### src/rtl/ctrl_pkg.sv
// Shared encodings for the multicycle control FSM: states, opcodes and
// datapath mux selects, plus the packed control word the decoder produces.
package ctrl_pkg;

    typedef enum logic [4:0] {
        S_FETCH  = 5'd0,
        S_DECODE = 5'd1,
        S_RX     = 5'd2,
        S_RWB    = 5'd3,
        S_IX     = 5'd4,
        S_IWB    = 5'd5,
        S_MADDR  = 5'd6,
        S_LRD    = 5'd7,
        S_LWB    = 5'd8,
        S_SWR    = 5'd9,
        S_BEQ    = 5'd10,
        S_BNE    = 5'd11,
        S_JMP    = 5'd12,
        S_JAL    = 5'd13,
        S_JR     = 5'd14,
        S_HALT   = 5'd30,
        S_ILL    = 5'd31
    } state_t;

    localparam logic [3:0] OP_RTYPE = 4'h0;
    localparam logic [3:0] OP_ADDI  = 4'h1;
    localparam logic [3:0] OP_LW    = 4'h2;
    localparam logic [3:0] OP_SW    = 4'h3;
    localparam logic [3:0] OP_BEQ   = 4'h4;
    localparam logic [3:0] OP_BNE   = 4'h5;
    localparam logic [3:0] OP_J     = 4'h6;
    localparam logic [3:0] OP_JAL   = 4'h7;
    localparam logic [3:0] OP_JR    = 4'h8;
    localparam logic [3:0] OP_HALT  = 4'hF;

    typedef enum logic [1:0] {
        PCSRC_ALU    = 2'd0,
        PCSRC_ALUOUT = 2'd1,
        PCSRC_JUMP   = 2'd2,
        PCSRC_REG    = 2'd3
    } pcsrc_t;

    typedef enum logic [1:0] {
        SRCB_REG   = 2'd0,
        SRCB_TWO   = 2'd1,
        SRCB_IMM   = 2'd2,
        SRCB_SHIMM = 2'd3
    } srcb_t;

    typedef enum logic [1:0] {
        ALUOP_ADD   = 2'd0,
        ALUOP_SUB   = 2'd1,
        ALUOP_FUNCT = 2'd2,
        ALUOP_IMM   = 2'd3
    } aluop_t;

    typedef struct packed {
        logic   pc_write;
        logic   pc_write_cond;
        logic   iord;
        logic   mem_read;
        logic   mem_write;
        logic   ir_write;
        logic   reg_write;
        logic   mem_to_reg;
        logic   reg_dst;
        logic   alu_src_a;
        pcsrc_t pc_src;
        srcb_t  alu_src_b;
        aluop_t alu_op;
        logic   halted;
    } ctrl_t;

endpackage

### src/rtl/ctrl_decode.sv
// Control-word decoder: maps the current state onto every datapath control.
// Only FETCH (memory ready) and the two branch states (Zero) look at inputs.
module ctrl_decode
    import ctrl_pkg::*;
(
    input  state_t cs,
    input  logic   mem_ready,
    input  logic   zero,
    output ctrl_t  ctrl
);

    // Decode the control word for the current state; unlisted fields stay 0
    always_comb begin
        ctrl = '0;
        case (cs)
            S_FETCH: begin
                ctrl.mem_read  = 1'b1;
                ctrl.ir_write  = mem_ready;
                ctrl.pc_write  = mem_ready;
                ctrl.alu_src_b = SRCB_TWO;
                ctrl.alu_op    = ALUOP_ADD;
            end
            S_DECODE: ctrl.alu_src_b = SRCB_SHIMM;
            S_RX: begin
                ctrl.alu_src_a = 1'b1;
                ctrl.alu_op    = ALUOP_FUNCT;
            end
            S_RWB: begin
                ctrl.reg_write = 1'b1;
                ctrl.reg_dst   = 1'b1;
            end
            S_IX: begin
                ctrl.alu_src_a = 1'b1;
                ctrl.alu_src_b = SRCB_IMM;
                ctrl.alu_op    = ALUOP_IMM;
            end
            S_IWB: ctrl.reg_write = 1'b1;
            S_MADDR: begin
                ctrl.alu_src_a = 1'b1;
                ctrl.alu_src_b = SRCB_IMM;
            end
            S_LRD: begin
                ctrl.mem_read = 1'b1;
                ctrl.iord     = 1'b1;
            end
            S_LWB: begin
                ctrl.reg_write  = 1'b1;
                ctrl.mem_to_reg = 1'b1;
            end
            S_SWR: begin
                ctrl.mem_write = 1'b1;
                ctrl.iord      = 1'b1;
            end
            // Branch condition is folded in here so the datapath needs no Zero logic
            S_BEQ, S_BNE: begin
                ctrl.alu_src_a     = 1'b1;
                ctrl.alu_op        = ALUOP_SUB;
                ctrl.pc_src        = PCSRC_ALUOUT;
                ctrl.pc_write_cond = (cs == S_BEQ) ? zero : ~zero;
            end
            S_JMP: begin
                ctrl.pc_write = 1'b1;
                ctrl.pc_src   = PCSRC_JUMP;
            end
            S_JAL: ctrl.reg_write = 1'b1;
            S_JR: begin
                ctrl.pc_write = 1'b1;
                ctrl.pc_src   = PCSRC_REG;
            end
            S_HALT: ctrl.halted = 1'b1;
            default: ctrl = '0;
        endcase
    end

endmodule

### src/rtl/multicycle_ctrl.sv
// Multicycle control FSM: sequences the datapath one instruction at a time,
// stalling in FETCH/LRD/SWR until memory signals ready.
module multicycle_ctrl
    import ctrl_pkg::*;
#(
    parameter int unsigned STATE_W = 5,
    parameter int unsigned OP_W    = 4
) (
    input  logic               CLK,
    input  logic               ResetL,
    input  logic [OP_W-1:0]    Opcode,
    input  logic               Zero,
    input  logic               MemReady,
    output logic [STATE_W-1:0] CS,
    output logic [STATE_W-1:0] NS,
    output logic               PCWrite,
    output logic               PCWriteCond,
    output logic               IorD,
    output logic               MemRead,
    output logic               MemWrite,
    output logic               IRWrite,
    output logic               RegWrite,
    output logic               MemToReg,
    output logic               RegDst,
    output logic               ALUSrcA,
    output logic [1:0]         PCSrc,
    output logic [1:0]         ALUSrcB,
    output logic [1:0]         ALUOp,
    output logic               Halted
);

    state_t cs, ns;
    ctrl_t  ctrl;

    // State register with synchronous active-low reset
    always_ff @(posedge CLK) begin
        if (!ResetL) cs <= S_FETCH;
        else         cs <= ns;
    end

    // Next-state logic: dispatch in DECODE, memory stalls, HALT absorbs
    always_comb begin
        ns = S_FETCH;
        case (cs)
            S_FETCH:  ns = MemReady ? S_DECODE : S_FETCH;
            S_DECODE: begin
                case (Opcode)
                    OP_W'(OP_RTYPE):       ns = S_RX;
                    OP_W'(OP_ADDI):        ns = S_IX;
                    OP_W'(OP_LW),
                    OP_W'(OP_SW):          ns = S_MADDR;
                    OP_W'(OP_BEQ):         ns = S_BEQ;
                    OP_W'(OP_BNE):         ns = S_BNE;
                    OP_W'(OP_J):           ns = S_JMP;
                    OP_W'(OP_JAL):         ns = S_JAL;
                    OP_W'(OP_JR):          ns = S_JR;
                    OP_W'(OP_HALT):        ns = S_HALT;
                    default:               ns = S_ILL;
                endcase
            end
            S_RX:     ns = S_RWB;
            S_IX:     ns = S_IWB;
            S_MADDR: begin
                if (Opcode == OP_W'(OP_LW))      ns = S_LRD;
                else if (Opcode == OP_W'(OP_SW)) ns = S_SWR;
                else                             ns = S_FETCH;
            end
            S_LRD:    ns = MemReady ? S_LWB : S_LRD;
            S_SWR:    ns = MemReady ? S_FETCH : S_SWR;
            S_JAL:    ns = S_JMP;
            S_HALT,
            S_ILL:    ns = S_HALT;
            default:  ns = S_FETCH;
        endcase
    end

    ctrl_decode u_decode (
        .cs        (cs),
        .mem_ready (MemReady),
        .zero      (Zero),
        .ctrl      (ctrl)
    );

    assign CS          = STATE_W'(cs);
    assign NS          = STATE_W'(ns);
    assign PCWrite     = ctrl.pc_write;
    assign PCWriteCond = ctrl.pc_write_cond;
    assign IorD        = ctrl.iord;
    assign MemRead     = ctrl.mem_read;
    assign MemWrite    = ctrl.mem_write;
    assign IRWrite     = ctrl.ir_write;
    assign RegWrite    = ctrl.reg_write;
    assign MemToReg    = ctrl.mem_to_reg;
    assign RegDst      = ctrl.reg_dst;
    assign ALUSrcA     = ctrl.alu_src_a;
    assign PCSrc       = ctrl.pc_src;
    assign ALUSrcB     = ctrl.alu_src_b;
    assign ALUOp       = ctrl.alu_op;
    assign Halted      = ctrl.halted;

endmodule

### config.mk
export PLATFORM = asap7
export DESIGN_NAME = multicycle_ctrl
export DESIGN_NICKNAME = d
export VERILOG_FILES = /design/src/rtl/ctrl_pkg.sv /design/src/rtl/ctrl_decode.sv /design/src/rtl/multicycle_ctrl.sv
export SDC_FILE = /design/constraint.sdc
export NUM_CORES = 1
export LEC_CHECK = 0
export ABC_AREA = 1
export BUFFER_PORTS_ARGS = -buffer_cell BUFx2_ASAP7_75t_R
export CAP_MARGIN = 20
export CORE_MARGIN = 1.2
export CORE_UTILIZATION = 50
export CORNER = BC
export CTS_BUF_LIST = BUFx16f_ASAP7_75t_R
export DETAILED_ROUTE_END_ITERATION = 10
export PLACE_DENSITY = 0.9
export SLEW_MARGIN = 0
export SYNTH_ARGS = -nofsm -noshare
export SYNTH_HDL_FRONTEND = slang
export SYNTH_SLANG_ARGS = --single-unit
### constraint.sdc
# times in ps, capacitances in fF
create_clock -name CLK -period 210 [get_ports CLK]
set_input_delay 42 -clock CLK [delete_from_list [all_inputs] [get_ports CLK]]
set_output_delay 42 -clock CLK [all_outputs]
set_load 0.5 [all_outputs]
### asap7_excerpts/config.mk
# Some lines of asap7/config.mk
# The design's config.mk overrides what is set with ?=.
export DONT_USE_CELLS          = *x1p*_ASAP7* *xp*_ASAP7*
export DONT_USE_CELLS          += SDF* ICG*
export IO_PLACER_H             ?= M4
export IO_PLACER_V             ?= M5
export PLACE_DENSITY ?= 0.60
export MIN_ROUTING_LAYER       ?= M2
export MIN_CLK_ROUTING_LAYER   ?= M4
export MAX_ROUTING_LAYER       ?= M7
### asap7_excerpts/tech.lef
# Some lines of asap7/lef/asap7_tech_1x_201209.lef
LAYER M2
  TYPE ROUTING ;
  DIRECTION HORIZONTAL ;
  WIDTH 0.018 ;
  PITCH 0.045 0.036 ;
END M2
LAYER M3
  TYPE ROUTING ;
  DIRECTION VERTICAL ;
  PITCH 0.036 ;
  WIDTH 0.018 ;
END M3
LAYER M4
  TYPE ROUTING ;
  DIRECTION HORIZONTAL ;
  PITCH 0.048 ;
  WIDTH 0.024 ;
END M4
LAYER M5
  TYPE ROUTING ;
  DIRECTION VERTICAL ;
  PITCH 0.048 ;
  WIDTH 0.024 ;
END M5
LAYER M6
  TYPE ROUTING ;
  DIRECTION HORIZONTAL ;
  PITCH 0.064 ;
  WIDTH 0.032 ;
END M6
LAYER M7
  TYPE ROUTING ;
  DIRECTION VERTICAL ;
  PITCH 0.064 ;
  WIDTH 0.032 ;
  TYPE ROUTING ;
  DIRECTION VERTICAL ;
END M7
# Some lines of asap7/lef/asap7sc7p5t_28_R_1x_220121a.lef
SITE asap7sc7p5t
  CLASS CORE ;
  SIZE 0.054 BY 0.270 ;
END asap7sc7p5t
### asap7_excerpts/setRC.tcl
# Some lines of asap7/setRC.tcl
# kohm/um and fF/um, for estimates until the routed wires are extracted.
set_layer_rc -layer M2 -resistance 4.62311E-02 -capacitance 1.84542E-01
set_layer_rc -layer M3 -resistance 3.63251E-02 -capacitance 1.53955E-01
set_layer_rc -layer M4 -resistance 2.03083E-02 -capacitance 1.89434E-01
set_layer_rc -layer M5 -resistance 1.93005E-02 -capacitance 1.71593E-01
set_layer_rc -layer M6 -resistance 1.18619E-02 -capacitance 1.76146E-01
set_layer_rc -layer M7 -resistance 1.25311E-02 -capacitance 1.47030E-01
set_wire_rc -signal -resistance 3.23151E-02 -capacitance 1.73323E-01
set_wire_rc -clock -resistance 5.13971E-02 -capacitance 1.44549E-01
### asap7_excerpts/cells.lib
/* Parts of the Liberty data used for synthesis and timing (excerpt, values as in the source).
   Cells: for some kinds of gate, the type with the most total area after synthesis (run 1). It also
   covers part of the worst setup path after synthesis (run 1). Some of that path's arcs have their
   delay table, with only the index points near the path's slews and loads. Units and nominal
   conditions, the same in each file, are given once. Other cells, attributes and tables are
   omitted. */
/* asap7/lib/NLDM/asap7sc7p5t_INVBUF_RVT_FF_nldm_220122.lib.gz */
library (asap7sc7p5t_INVBUF_RVT_FF_nldm_211120) {
  delay_model : table_lookup;
  capacitive_load_unit (1,ff);
  leakage_power_unit : "1pW";
  time_unit : "1ps";
  voltage_unit : "1V";
  nom_temperature : 0;
  nom_voltage : 0.77;
  operating_conditions (PVT_0P77V_0C) {
    process : 1;
    temperature : 0;
    voltage : 0.77;
  }
  lu_table_template (delay_template_7x7_x1) {
    variable_1 : input_net_transition;
    variable_2 : total_output_net_capacitance;
  }
  cell (INVx4_ASAP7_75t_R) {
    area : 0.08748;
    pin (Y) {
      direction : output;
      function : "!A";
      max_capacitance : 184.32;
      timing () {
        related_pin : "A";
        timing_sense : negative_unate;
        timing_type : combinational;
        cell_rise (delay_template_7x7_x1) {
          index_1 ("10, 20, 40");
          index_2 ("2.88, 5.76, 11.52");
          values ( \
            "6.37304, 8.66203, 12.5825", \
            "8.36715, 11.3592, 15.9754", \
            "11.0882, 15.041, 21.2557" \
          );
        }
      }
    }
    pin (A) {
      direction : input;
      capacitance : 2.5933;
    }
  }
}
/* asap7/lib/NLDM/asap7sc7p5t_SIMPLE_RVT_FF_nldm_211120.lib.gz */
library (asap7sc7p5t_SIMPLE_RVT_FF_nldm_250407) {
  lu_table_template (delay_template_7x7) {
    variable_1 : input_net_transition;
    variable_2 : total_output_net_capacitance;
  }
  cell (NAND2x1_ASAP7_75t_R) {
    area : 0.08748;
    cell_leakage_power : 73.0228;
    leakage_power () {
      value : 73.0228;
    }
    pin (Y) {
      direction : output;
      function : "(!A) + (!B)";
      max_capacitance : 46.08;
      timing () {
        related_pin : "A";
        timing_sense : negative_unate;
        timing_type : combinational;
        cell_rise (delay_template_7x7) {
          index_1 ("10, 20");
          index_2 ("0.72, 1.44, 2.88");
          values ( \
            "9.39398, 11.4082, 15.3268", \
            "12.2943, 14.6909, 18.764" \
          );
        }
      }
      timing () {
        related_pin : "B";
        timing_sense : negative_unate;
        timing_type : combinational;
        cell_rise (delay_template_7x7) {
          index_1 ("5, 10");
          index_2 ("2.88, 5.76");
          values ( \
            "12.2772, 19.9626", \
            "13.8902, 21.6295" \
          );
        }
      }
    }
    pin (A) {
      direction : input;
      capacitance : 1.07898;
    }
    pin (B) {
      direction : input;
      capacitance : 1.08055;
    }
  }
  cell (NAND2x2_ASAP7_75t_R) {
    area : 0.1458;
    pin (Y) {
      direction : output;
      function : "(!A) + (!B)";
      max_capacitance : 92.16;
      timing () {
        related_pin : "B";
        timing_sense : negative_unate;
        timing_type : combinational;
        cell_fall (delay_template_7x7) {
          index_1 ("10, 20, 40");
          index_2 ("2.88, 5.76");
          values ( \
            "8.18775, 11.2237", \
            "10.1078, 13.9841", \
            "12.4305, 17.5801" \
          );
        }
      }
    }
    pin (A) {
      direction : input;
      capacitance : 2.09909;
    }
    pin (B) {
      direction : input;
      capacitance : 2.22176;
    }
  }
  cell (NOR2x1_ASAP7_75t_R) {
    area : 0.08748;
    cell_leakage_power : 45.8729;
    leakage_power () {
      value : 45.8729;
    }
    pin (Y) {
      direction : output;
      function : "(!A * !B)";
      max_capacitance : 46.08;
      timing () {
        related_pin : "B";
        timing_sense : negative_unate;
        timing_type : combinational;
        cell_fall (delay_template_7x7) {
          index_1 ("20, 40");
          index_2 ("1.44, 2.88, 5.76");
          values ( \
            "11.4265, 15.6103, 22.5113", \
            "14.5169, 20.0074, 28.5541" \
          );
        }
      }
    }
    pin (A) {
      direction : input;
      capacitance : 1.08944;
    }
    pin (B) {
      direction : input;
      capacitance : 1.10419;
    }
  }
  cell (NOR2x2_ASAP7_75t_R) {
    area : 0.1458;
    pin (Y) {
      direction : output;
      function : "(!A * !B)";
      max_capacitance : 92.16;
      timing () {
        related_pin : "A";
        timing_sense : negative_unate;
        timing_type : combinational;
        cell_rise (delay_template_7x7) {
          index_1 ("5, 10, 20");
          index_2 ("1.44, 2.88");
          values ( \
            "6.8297, 8.7579", \
            "8.0315, 10.0268", \
            "9.58337, 11.9701" \
          );
        }
      }
    }
    pin (A) {
      direction : input;
      capacitance : 2.10831;
    }
    pin (B) {
      direction : input;
      capacitance : 2.22658;
    }
  }
}
/* asap7/lib/NLDM/asap7sc7p5t_SEQ_RVT_FF_nldm_220123.lib */
library (asap7sc7p5t_SEQ_RVT_FF_nldm_220123) {
  lu_table_template (delay_template_7x7) {
    variable_1 : input_net_transition;
    variable_2 : total_output_net_capacitance;
  }
  cell (DFFHQNx1_ASAP7_75t_R) {
    area : 0.2916;
    leakage_power () {
      value : 150.698;
    }
    pin (QN) {
      direction : output;
      function : "IQN";
      max_capacitance : 46.08;
      timing () {
        related_pin : "CLK";
        timing_sense : non_unate;
        timing_type : rising_edge;
        cell_fall (delay_template_7x7) {
          index_1 ("5, 10");
          index_2 ("1.44, 2.88, 5.76");
          values ( \
            "35.789, 41.5655, 50.4255", \
            "37.3171, 43.095, 51.954" \
          );
        }
      }
    }
    pin (CLK) {
      direction : input;
      capacitance : 0.52201;
    }
    pin (D) {
      direction : input;
      capacitance : 0.62135;
    }
    ff (IQN,IQNN) {
      clocked_on : "CLK";
      next_state : "!D";
    }
  }
}
Word-level counts from Yosys, hierarchy flattened
Memories as Yosys holds them, arrays and structs flattened.
Cells that the tools add are included.

cells by class
  eq/ne operators = 18
  mux-type cells = 21
  bitwise logic cells = 1
  reductions and logical operators = 9

operators with widths
  operator            number
  $pmux 5 s9          1
  $eq 5x4->1 const B  7
  $eq 5x3->1 const B  4
  $pmux 2 s3          3
  $mux 4              4
  $mux 1              12
  $reduce_or 2->1     6
  $eq 5x2->1 const B  2
  $eq 5x5->1 const B  2
  $eq 4x2->1 const B  2
  $eq 5x1->1 const B  1
  $logic_not 5->1     1
  $reduce_or 5->1     1
  $reduce_or 4->1     1
  $pmux 1 s2          1
  $not 1->1           1

word-level totals
  bits in registers = 5
  bits in read-only memories = 80
  bits of input ports = 8
  memories kept = 1

memory list
  memory           words  bits a word  read ports  clocked after Yosys merged registers in  wr ports  RTL line               source
  (no name shown)  16     5            1           0                                        0         multicycle_ctrl.sv:47  case (Opcode)

Logic depth before layout (Yosys ltp)
Gate-level depths: netlist (run 1).

  depth in word-level cells = 4
  mapped depth = 8
  mapped depth without buffers = 7

Modules after synthesis
From an unflattened synthesis (run 1), not the netlist that was laid out.

unflattened totals
  cells, all modules = 134
  area, all modules = 15.061 um2

modules (own cells, without submodules)
  module           instances  cells each  area each (um2)  sequential area each (um2)
  multicycle_ctrl  1          85          9.477            1.458
  ctrl_decode      1          49          5.584            0.000

Worst setup path after synthesis (run 1)
No wires, ideal clock.

  kind = register to output
  start = reg cs[1], in the netlist CS[1]
  end = out NS[0]
  data arrival time = 136.3 ps
  setup slack = 31.7 ps
  stages on the path, launching flop included = 8
  path through = DFFHQNx1 -> INVx4 -> NAND2x2 -> NOR2x2 -> NAND2x1 -> NAND2x1 -> NOR2x1 -> NAND2x1

on the way
  longest elaborated chain between the ends = 3

ends and longest elaborated chain
  item                      RTL line               source
  start: declaration        multicycle_ctrl.sv:32  state_t cs, ns;
  start signal: assignment  multicycle_ctrl.sv:38  else cs <= ns;
  $eq 5x5->1                multicycle_ctrl.sv:44  case (cs)
  $reduce_or 2->1           multicycle_ctrl.sv:44
  $pmux 5 s9 (*)            multicycle_ctrl.sv:44
  end: declaration          multicycle_ctrl.sv:15  output logic [STATE_W-1:0] NS,

Mark *: on every way between the ends. The rest lies on a longest branch, timed or not.

Worst setup path in the final report (run 1)
Ends and elaborated chain as after synthesis.

Cells and area after synthesis (run 1), for the excerpt's cell types
cells by type
  cell type                      number  total area (um2)
  NOR2x1                         17      1.487
  DFFHQNx1                       5       1.458
  NAND2x1                        15      1.312
  NAND2x2                        2       0.292
  NOR2x2                         2       0.292
  INVx4                          3       0.262
  types not in the excerpt (20)  64      6.561
  all cells                      108     11.664

Worst setup path after synthesis (run 1), arc by arc
No wires, ideal clock.

start of the path
  kind = register to output
  launch clock arrival = 0.0 ps

arcs
  cell type  pins       edges         input transition (ps)  load capacitance (fF)  arc delay (ps)  output arrival (ps)
  DFFHQNx1   CLK -> QN  rise -> fall  0.0                    5.65                   48.5            48.5
  INVx4      A -> Y     fall -> rise  37.7                   8.43                   17.4            65.9
  NAND2x2    B -> Y     rise -> fall  21.6                   4.42                   12.4            78.4
  NOR2x2     A -> Y     fall -> rise  16.3                   2.76                   11.1            89.4
  NAND2x1    B -> Y     rise -> fall  14.0                   1.08                   7.8             97.2
  NAND2x1    B -> Y     fall -> rise  9.8                    2.89                   13.8            111.1
  NOR2x1     B -> Y     rise -> fall  23.2                   2.29                   14.5            125.6
  NAND2x1    A -> Y     fall -> rise  17.0                   0.50                   10.7            136.3

end of the path
  data arrival time = 136.3 ps
  data required time = 168.0 ps
  setup slack = 31.7 ps

==> results of run 1 <==
## metrics by stage
stage / util, % / cell area [um^2]
detailed placement: 69.1 / 15.1
finish: 84.8 / 18.5
CTS: 83.1 / 18.1
global placement: 69.1 / 15.1
floorplan: - / 11.7
global route: 84.8 / 18.5
## layout by cell type (no fill, tap or decap)
master / n
AND2x2: 5
AND2x4: 3
AND3x1: 3
AO21x1: 8
AO21x2: 1
AO32x1: 1
AOI21x1: 7
BUFx16f: 3
BUFx2: 26
BUFx3: 28
BUFx6f: 4
DFFHQNx1: 4
DFFHQNx2: 1
INVx1: 11
INVx2: 5
INVx3: 1
INVx4: 2
INVx5: 1
NAND2x1: 14
NAND2x2: 3
NAND3x1: 4
NAND3x2: 2
NOR2x1: 14
NOR2x2: 5
NOR3x2: 1
OA21x2: 2
OAI21x1: 3
OR3x1: 1
OR4x1: 1
OR4x2: 1
XNOR2x2: 1
## critical path: stages, from the launching register on
cell and delay [ps]:
DFFHQNx2 52, INVx4 14, NAND2x2 11, NOR2x2 11, NAND2x1 9, NAND2x1 18, NOR2x1 14, NAND2x1 12
BUFx3 13
## cells by family (layout without fill, tap and decap cells)
family	count (synthesis)	after routing
simple gates	57	57
buf+inv	23	81
compound gates	22	22
flops	5	5
xor+xnor	1	1
## what timing repair did
item / in CTS / in global routing
resized for setup: 11 / 8
cloned: 0 / 0
setup buffers: 17 / 3
pin swaps: 9 / 8
endpoints found under the setup margin: 9 / 12
## final cells by class
class / instances / share of cell area, %
inverter: 19 / 5.83
tap: 34 / 5.36
clock buffer: 3 / 5.20
multi-input combinational: 80 / 48.8
clock inverter: 1 / 0.236
timing repair buffer: 58 / 26.6
sequential: 5 / 7.96
## power by group through the flow
stage          clock [mW]  combinational [mW]  sequential, mW
2_1_floorplan           0               0.196          0.0573
3_3_place_gp            0               0.267          0.0595
3_5_place_dp            0               0.270          0.0596
4_1_cts             0.159               0.327          0.0591
5_1_grt             0.162               0.359          0.0599
6_report            0.160               0.346          0.0597
## per-layer routing
layer / wire, um / vias up / share of wire, %
M3: 199 / 72 / 55
M2: 121 / 647 / 34
M6: 0 / 0 / 0
M1: - / 452 / -
M7: 0 / - / 0
M4: 27 / 21 / 7.5
M5: 13 / 0 / 3.6
## path summary, 6_finish.rpt
path,from,to,depth (start not counted)
hold reg to reg,CS[1]$_SDFF_PN0_,CS[2]$_SDFF_PN0_,4
hold / removal,ResetL,CS[4]$_SDFF_PN0_,2
setup reg to reg,CS[2]$_SDFF_PN0_,CS[0]$_SDFF_PN0_,10
setup / recovery,CS[1]$_SDFF_PN0_,NS[0],8
==> tab_implementation.tex, run 1 <==
\begin{tabular}{lr}
\hline
Metric & Value \\
\hline
\multicolumn{2}{l}{\textbf{Global route}} \\
M2 usage in global routing & $\sim$15\% \\
Global-route track usage on M4 & $\sim$3.5\% \\
First-pass GRT wire length & approximately 540 um \\
Maximum number of pins on one net before global-route repair & 9 \\
M3 Use GR & approximately 19\% \\
Total congestion overflow & 0 \\
Layer carrying the most global-route usage & M3 \\
Overall Global Routing Usage & 8.37\% \\
Vias in the first global route & around 1100 \\
\multicolumn{2}{l}{\textbf{Floorplanning}} \\
Std cell rows & 17 \\
Die area & roughly 52 um\^{}2 \\
Initial Utilization & 53.5\% \\
Core Box Area & around 22 um\^{}2 \\
Width of the chip & 7.23 um \\
Number of ports placed on the die boundary & 35 \\
Floorplan die height & slightly above 7 um \\
\multicolumn{2}{l}{\textbf{Placement}} \\
GP Congestion & between 0.4 and 0.5 \\
Pre-CTS setup slack & between 10 and 15 ps \\
DP Wirelength & around 230 um \\
Instance count after placement with tap cells included & $\sim$180 \\
Port Buffers & 34 \\
\multicolumn{2}{l}{\textbf{Detailed routing}} \\
DRC viols & 0 \\
Detailed Routing Iterations Pass 1 & 2 \\
Vias after detailed routing & about 1200 \\
Final routed wirelength across all metal layers & between 300 and 400 um \\
Drt via density & approximately 6 \\
DR WL/cell & about 1.8 um \\
DRC violation total after the first TritonRoute iteration & 12 \\
Number of nets with antenna violations after detailed routing & 0 \\
\multicolumn{2}{l}{\textbf{Yosys}} \\
Synth async-reset ratio & 0\% \\
List of most frequent post-synthesis cells & NOR2x1, NAND2x1, INVx1 \\
Most numerous cell in the Yosys netlist & NOR2x1 \\
Synth Cell Area & 11.7 um\^{}2 \\
\#FFs+latches synth & 5 \\
Number of distinct library cell variants in the gate-level netlist after synthesis & 26 \\
Xor and xnor area share after synthesis & 1.38\% \\
Post-Syn Nets & approximately 120 \\
Adder and majority gate portion of the synthesized area & 0\% \\
Primary FF master, synth & DFFHQNx1 \\
Number of warnings issued by yosys & 1 \\
Simple logic cell fraction of the synthesized area & between 50\% and 60\% \\
Complex-gate fraction of the synthesized area & between 10\% and 20\% \\
Share of the synthesized area in the top cell type & 12.8\% \\
Dominant combinational cell family by area after synthesis & simple AND/OR/NAND/NOR gates \\
Post-Synthesis Cells & around 110 \\
Sequential area share after synthesis & 12.5\% \\
Largest area contributor in the netlist & NOR2x1 \\
Largest cells by area after synthesis & NOR2x1, DFFHQNx1, NAND2x1, AOI21x1, AO21x1 \\
Post-synthesis area per instance & about 0.11 um\^{}2 \\
\multicolumn{2}{l}{\textbf{Power and ir drop}} \\
Internal power contribution & between 0.3 and 0.4 mW \\
Max IR drop VDD & between 15000 and 20000 uV \\
Clock power frac & between 20 and 30\% \\
Combinational share of power & between 60 and 70\% \\
Net Switching & approximately 0.21 mW \\
Total Power & approximately 0.57 mW \\
Fraction of power spent switching nets & between 30\% and 40\% \\
Power density over the cells & between 30000 and 40000 mW/mm\^{}2 \\
P\_leak & about 14 nW \\
Share of power burned in registers & between 10\% and 20\% \\
\multicolumn{2}{l}{\textbf{Timing}} \\
Post-route fraction of the period consumed by the critical path & 107\% \\
Max transition margin & 88.6\% \\
Worst-case hold slack & slightly below 30 ps \\
Final-layout setup total negative slack & -70.4 ps \\
Max Clock Skew & 0.896 ps \\
Number of setup violations in the final report & 11 \\
Fin crit period & 225 ps \\
Worst Setup Slack, final & -15.3 ps \\
Unrepaired setup endpoints after global routing & true \\
Worst Tran Pin Value & about 36 ps \\
Maximum frequency from static timing analysis & roughly 4400 MHz \\
Final Slew Violations & 0 \\
Final hold viol count & 0 \\
\multicolumn{2}{l}{\textbf{Clock tree}} \\
Count of clock tree sinks & 5 \\
Number of levels the H-tree was split into & 1 \\
Number of hold buffers added after CTS & 0 \\
TritonCTS clock tree & built \\
Clock root buffer & BUFx16f \\
Worst-path clk slew & roughly 5.5 ps \\
Clock latency of the later-clocked register in the worst-skew pair & 27 ps \\
Max Root-Sink Buffers & 2 \\
Total clock buffers created by CTS & 3 \\
\multicolumn{2}{l}{\textbf{Layout}} \\
Final cell count without fillers & 200 \\
Flip-flop count of the largest register after layout & 5 \\
Fraction of final layout cells with drive strength greater than 1 & between 50\% and 60\% \\
\# fillers & 98 \\
Total area of sequential cells & 1.47 um\^{}2 \\
NumNets Final & 175 \\
Area growth from synthesis to final layout & 58.6\% \\
Number of antenna repair diodes & 0 \\
Footprint of the multi-input gates & between 9 and 10 um\^{}2 \\
\multicolumn{2}{l}{\textbf{Worst setup path}} \\
Worst-path maximum fanout & 4 \\
WP data required & $\sim$170 ps \\
Endpoint arrival time on the critical path & approximately 180 ps \\
Kind of start point of the critical path & flop \\
Type of destination of the critical path & primary output \\
Reg2Reg Setup Slack & between 30 and 40 ps \\
Category of the critical setup timing path & reg -> out \\
\multicolumn{2}{l}{\textbf{Outcome}} \\
Run status & finished, violations left \\
Violated checks & negative setup slack \\
\multicolumn{2}{l}{\textbf{Run}} \\
Max-cap violation count & 0 \\
\multicolumn{2}{l}{\textbf{Min path}} \\
Worst Hold Class & in -> reg \\
\hline
\end{tabular}
Note: power is estimated with default switching activity, not from simulation.
==> run 2, diff against run 1 <==
- SKIP_CTS_REPAIR_TIMING: unset -> 1
==> tab_implementation.tex, run 2 (same netlist as run 1, synthesis figures left out) <==
\begin{tabular}{lr}
\hline
Metric & Value \\
\hline
\multicolumn{2}{l}{\textbf{Clock tree}} \\
TritonCTS clock tree & built \\
Total clock buffers created by CTS & 3 (unchanged) \\
Clock root buffer & BUFx16f \\
Number of levels the H-tree was split into & 1 (unchanged) \\
Worst-path clk slew & 5 ps (about the same) \\
Max Root-Sink Buffers & 2 (unchanged) \\
Count of clock tree sinks & 5 (unchanged) \\
Clock latency of the later-clocked register in the worst-skew pair & 27 ps (about the same) \\
\multicolumn{2}{l}{\textbf{Timing}} \\
Fin crit period & 226 ps (+0.854 ps) \\
Maximum frequency from static timing analysis & 4420 MHz (-0.38\%) \\
Number of setup violations in the final report & 9 (-2) \\
Final hold viol count & 0 (unchanged) \\
Worst Tran Pin Value & 35.7 ps (-0.630 ps) \\
Post-route fraction of the period consumed by the critical path & 108\% (+0.41 points) \\
Final Slew Violations & 0 (unchanged) \\
Worst Setup Slack, final & -16.1 ps (-0.854 ps) \\
Max Clock Skew & 0.902 ps (+0.00527 ps) \\
Unrepaired setup endpoints after global routing & true \\
Max transition margin & 88.8\% (+0.20 points) \\
\multicolumn{2}{l}{\textbf{Worst setup path}} \\
Path depth of the worst reg2reg path & 8 (-2) \\
Ordered list of cells on the worst path & AND2x4, INVx1, NOR2x2, INVx1, OAI21x1, NOR2x1, NAND2x1, BUFx2 \\
Endpoint arrival time on the critical path & 184 ps (about the same) \\
Worst-path maximum fanout & 4 (unchanged) \\
Cell with the biggest individual delay on the critical path & DFFHQNx2 \\
Kind of start point of the critical path & flop \\
Crit path to & NS[2] \\
Most common cell on crit path & INVx1 \\
Number of buffer and inverter stages on the critical path & 3 (+1) \\
End of the worst register-to-register path & CS[0]\$\_SDFF\_PN0\_ \\
Type of destination of the critical path & primary output \\
Reg2Reg Setup Slack & 45 ps (+15 ps) \\
Worst reg2reg startpoint & CS[1]\$\_SDFF\_PN0\_ \\
Kind of cell adding the most delay to the critical path & simple AND/OR/NAND/NOR gates \\
Worst stage delay on the critical path & 51 ps (about the same) \\
Category of the critical setup timing path & reg -> out \\
Crit path depth & 8 (unchanged) \\
WP data required & 168 ps (about the same) \\
Setup crit start & CS[1]\$\_SDFF\_PN0\_ \\
\multicolumn{2}{l}{\textbf{Detailed routing}} \\
M2 Routed Length & 104 um (-14\%) \\
Amount of wire on M4 after detailed routing & 23 um (-15\%) \\
M3 wirelength from detailed routing & 167 um (-16\%) \\
DR WL/cell & 1.60 um (-11\%) \\
Vias after detailed routing & 1109 (-7.0\%) \\
DRC viols & 0 (unchanged) \\
Number of nets with antenna violations after detailed routing & 0 (unchanged) \\
Detailed Routing Iterations Pass 1 & 2 (unchanged) \\
DRC violation total after the first TritonRoute iteration & 17 (+5) \\
Final routed wirelength across all metal layers & 310 um (-14\%) \\
Drt via density & 5.72 (-4.1\%) \\
\multicolumn{2}{l}{\textbf{Power and ir drop}} \\
Power density over the cells & 30700 mW/mm\^{}2 (+0.51\%) \\
Max IR drop VDD & 14500 uV (-5.8\%) \\
Total Power & 0.544 mW (-3.8\%) \\
Fraction of power spent switching nets & 37.3\% (-0.11 points) \\
Net Switching & 0.203 mW (-4.0\%) \\
P\_leak & 13.2 nW (-7.6\%) \\
Clock power frac & 29.2\% (+1.0 points) \\
Share of power burned in registers & 10.9\% (+0.3 points) \\
Combinational share of power & 59.8\% (-1.4 points) \\
Internal power contribution & 0.341 mW (-3.6\%) \\
\multicolumn{2}{l}{\textbf{Placement}} \\
DP Wirelength & 226 um (unchanged) \\
GP Congestion & 0.485 (unchanged) \\
Port Buffers & 34 (unchanged) \\
Pre-CTS setup slack & 11.2 ps (unchanged) \\
Placed cell area & 15.1 um\^{}2 (unchanged) \\
\multicolumn{2}{l}{\textbf{Layout}} \\
Area growth from synthesis to final layout & 51.9\% \\
Number of antenna repair diodes & 0 (unchanged) \\
Flip-flop count of the largest register after layout & 5 (unchanged) \\
Fraction of final layout cells with drive strength greater than 1 & 54.4\% (-2.9 points) \\
Commonest non-fill, non-tap cell in the layout & BUFx2 \\
NumNets Final & 169 (-3.4\%) \\
Most used cells in the layout excluding fill and tap cells & BUFx2, BUFx3, NOR2x1, NAND2x1, INVx1 \\
Design Area, Final & 17.7 um\^{}2 (-4.3\%) \\
\multicolumn{2}{l}{\textbf{Floorplanning}} \\
Width of the chip & 7.23 um (unchanged) \\
Std cell rows & 17 (unchanged) \\
Number of ports placed on the die boundary & 35 (unchanged) \\
Die area & 52.3 um\^{}2 (unchanged) \\
Floorplan die height & 7.23 um (unchanged) \\
Initial Utilization & 53.5\% (unchanged) \\
Core Box Area & 21.8 um\^{}2 (unchanged) \\
\multicolumn{2}{l}{\textbf{Outcome}} \\
Violated checks & negative setup slack \\
Run status & finished, violations left \\
\multicolumn{2}{l}{\textbf{Global route}} \\
First-pass GRT wire length & 443 um (-18\%) \\
Total congestion overflow & 0 (unchanged) \\
Overall Global Routing Usage & 6.72\% (-1.7 points) \\
Vias in the first global route & 1001 (-12\%) \\
Maximum number of pins on one net before global-route repair & 9 (unchanged) \\
\multicolumn{2}{l}{\textbf{Run}} \\
Max-cap violation count & 0 (unchanged) \\
\multicolumn{2}{l}{\textbf{Min path}} \\
Worst Hold Class & in -> reg \\
\hline
\end{tabular}
run 2: worst min-delay path by stage:
stage          startpoint                to  slack, ps  cells after the start
6_report           ResetL  CS[4]$_SDFF_PN0_         29                      2
5_1_grt            ResetL  CS[4]$_SDFF_PN0_         29                      2
4_1_cts            ResetL  CS[4]$_SDFF_PN0_         29                      2
3_5_place_dp       ResetL  CS[4]$_SDFF_PN0_         57                      2
3_3_place_gp       ResetL  CS[4]$_SDFF_PN0_         57                      2
2_1_floorplan      ResetL  CS[4]$_SDFF_PN0_         43                      1
run 2: through the flow:
step	hold slack [ps]	util [%]	instances	setup TNS (ps)
2_1_floorplan	43.1	-	108	0
3_3_place_gp	56.6	69.1	176	0
3_5_place_dp	56.9	69.1	176	0
4_1_cts	29.1	73.7	180	-87.4
5_1_grt	29.0	81.2	194	-116
6_report	29.3	81.2	194	-70.3
run 2: layout make-up:
cell class | instances | area (um^2)
repair buffers | 52 | 4.27
clock inverters | 1 | 0.0437
flip-flops and latches | 5 | 1.47
clock buffers | 3 | 0.962
multi-input cells | 80 | 8.91
well taps | 34 | 0.991
fillers | 101 | 4.10
inverters | 19 | 1.06
run 2: power by group through the flow:
stage | clock, mW | sequential [mW] | combinational (mW)
detailed placement | 0 | 0.0596 | 0.270
global placement | 0 | 0.0595 | 0.267
finish | 0.159 | 0.0595 | 0.325
global route | 0.163 | 0.0599 | 0.339
CTS | 0.159 | 0.0595 | 0.272
floorplan | 0 | 0.0573 | 0.196
run 2: layer usage:
layer | global-route usage, % | share of wire, %
M5 | 2.83 | 4.5
M3 | 15.1 | 54
M2 | 12.0 | 34
M6 | 0 | 0
M7 | 0 | 0
M4 | 2.60 | 7.4
run 2: worst reg2reg max path, stage delays in order (launching register included):
cell      delay, ps
DFFHQNx2         51
INVx4            15
NAND2x2          12
NOR2x2           11
NAND2x1           9
NAND2x1          16
NOR2x1           15
BUFx3            16
AOI21x1           7
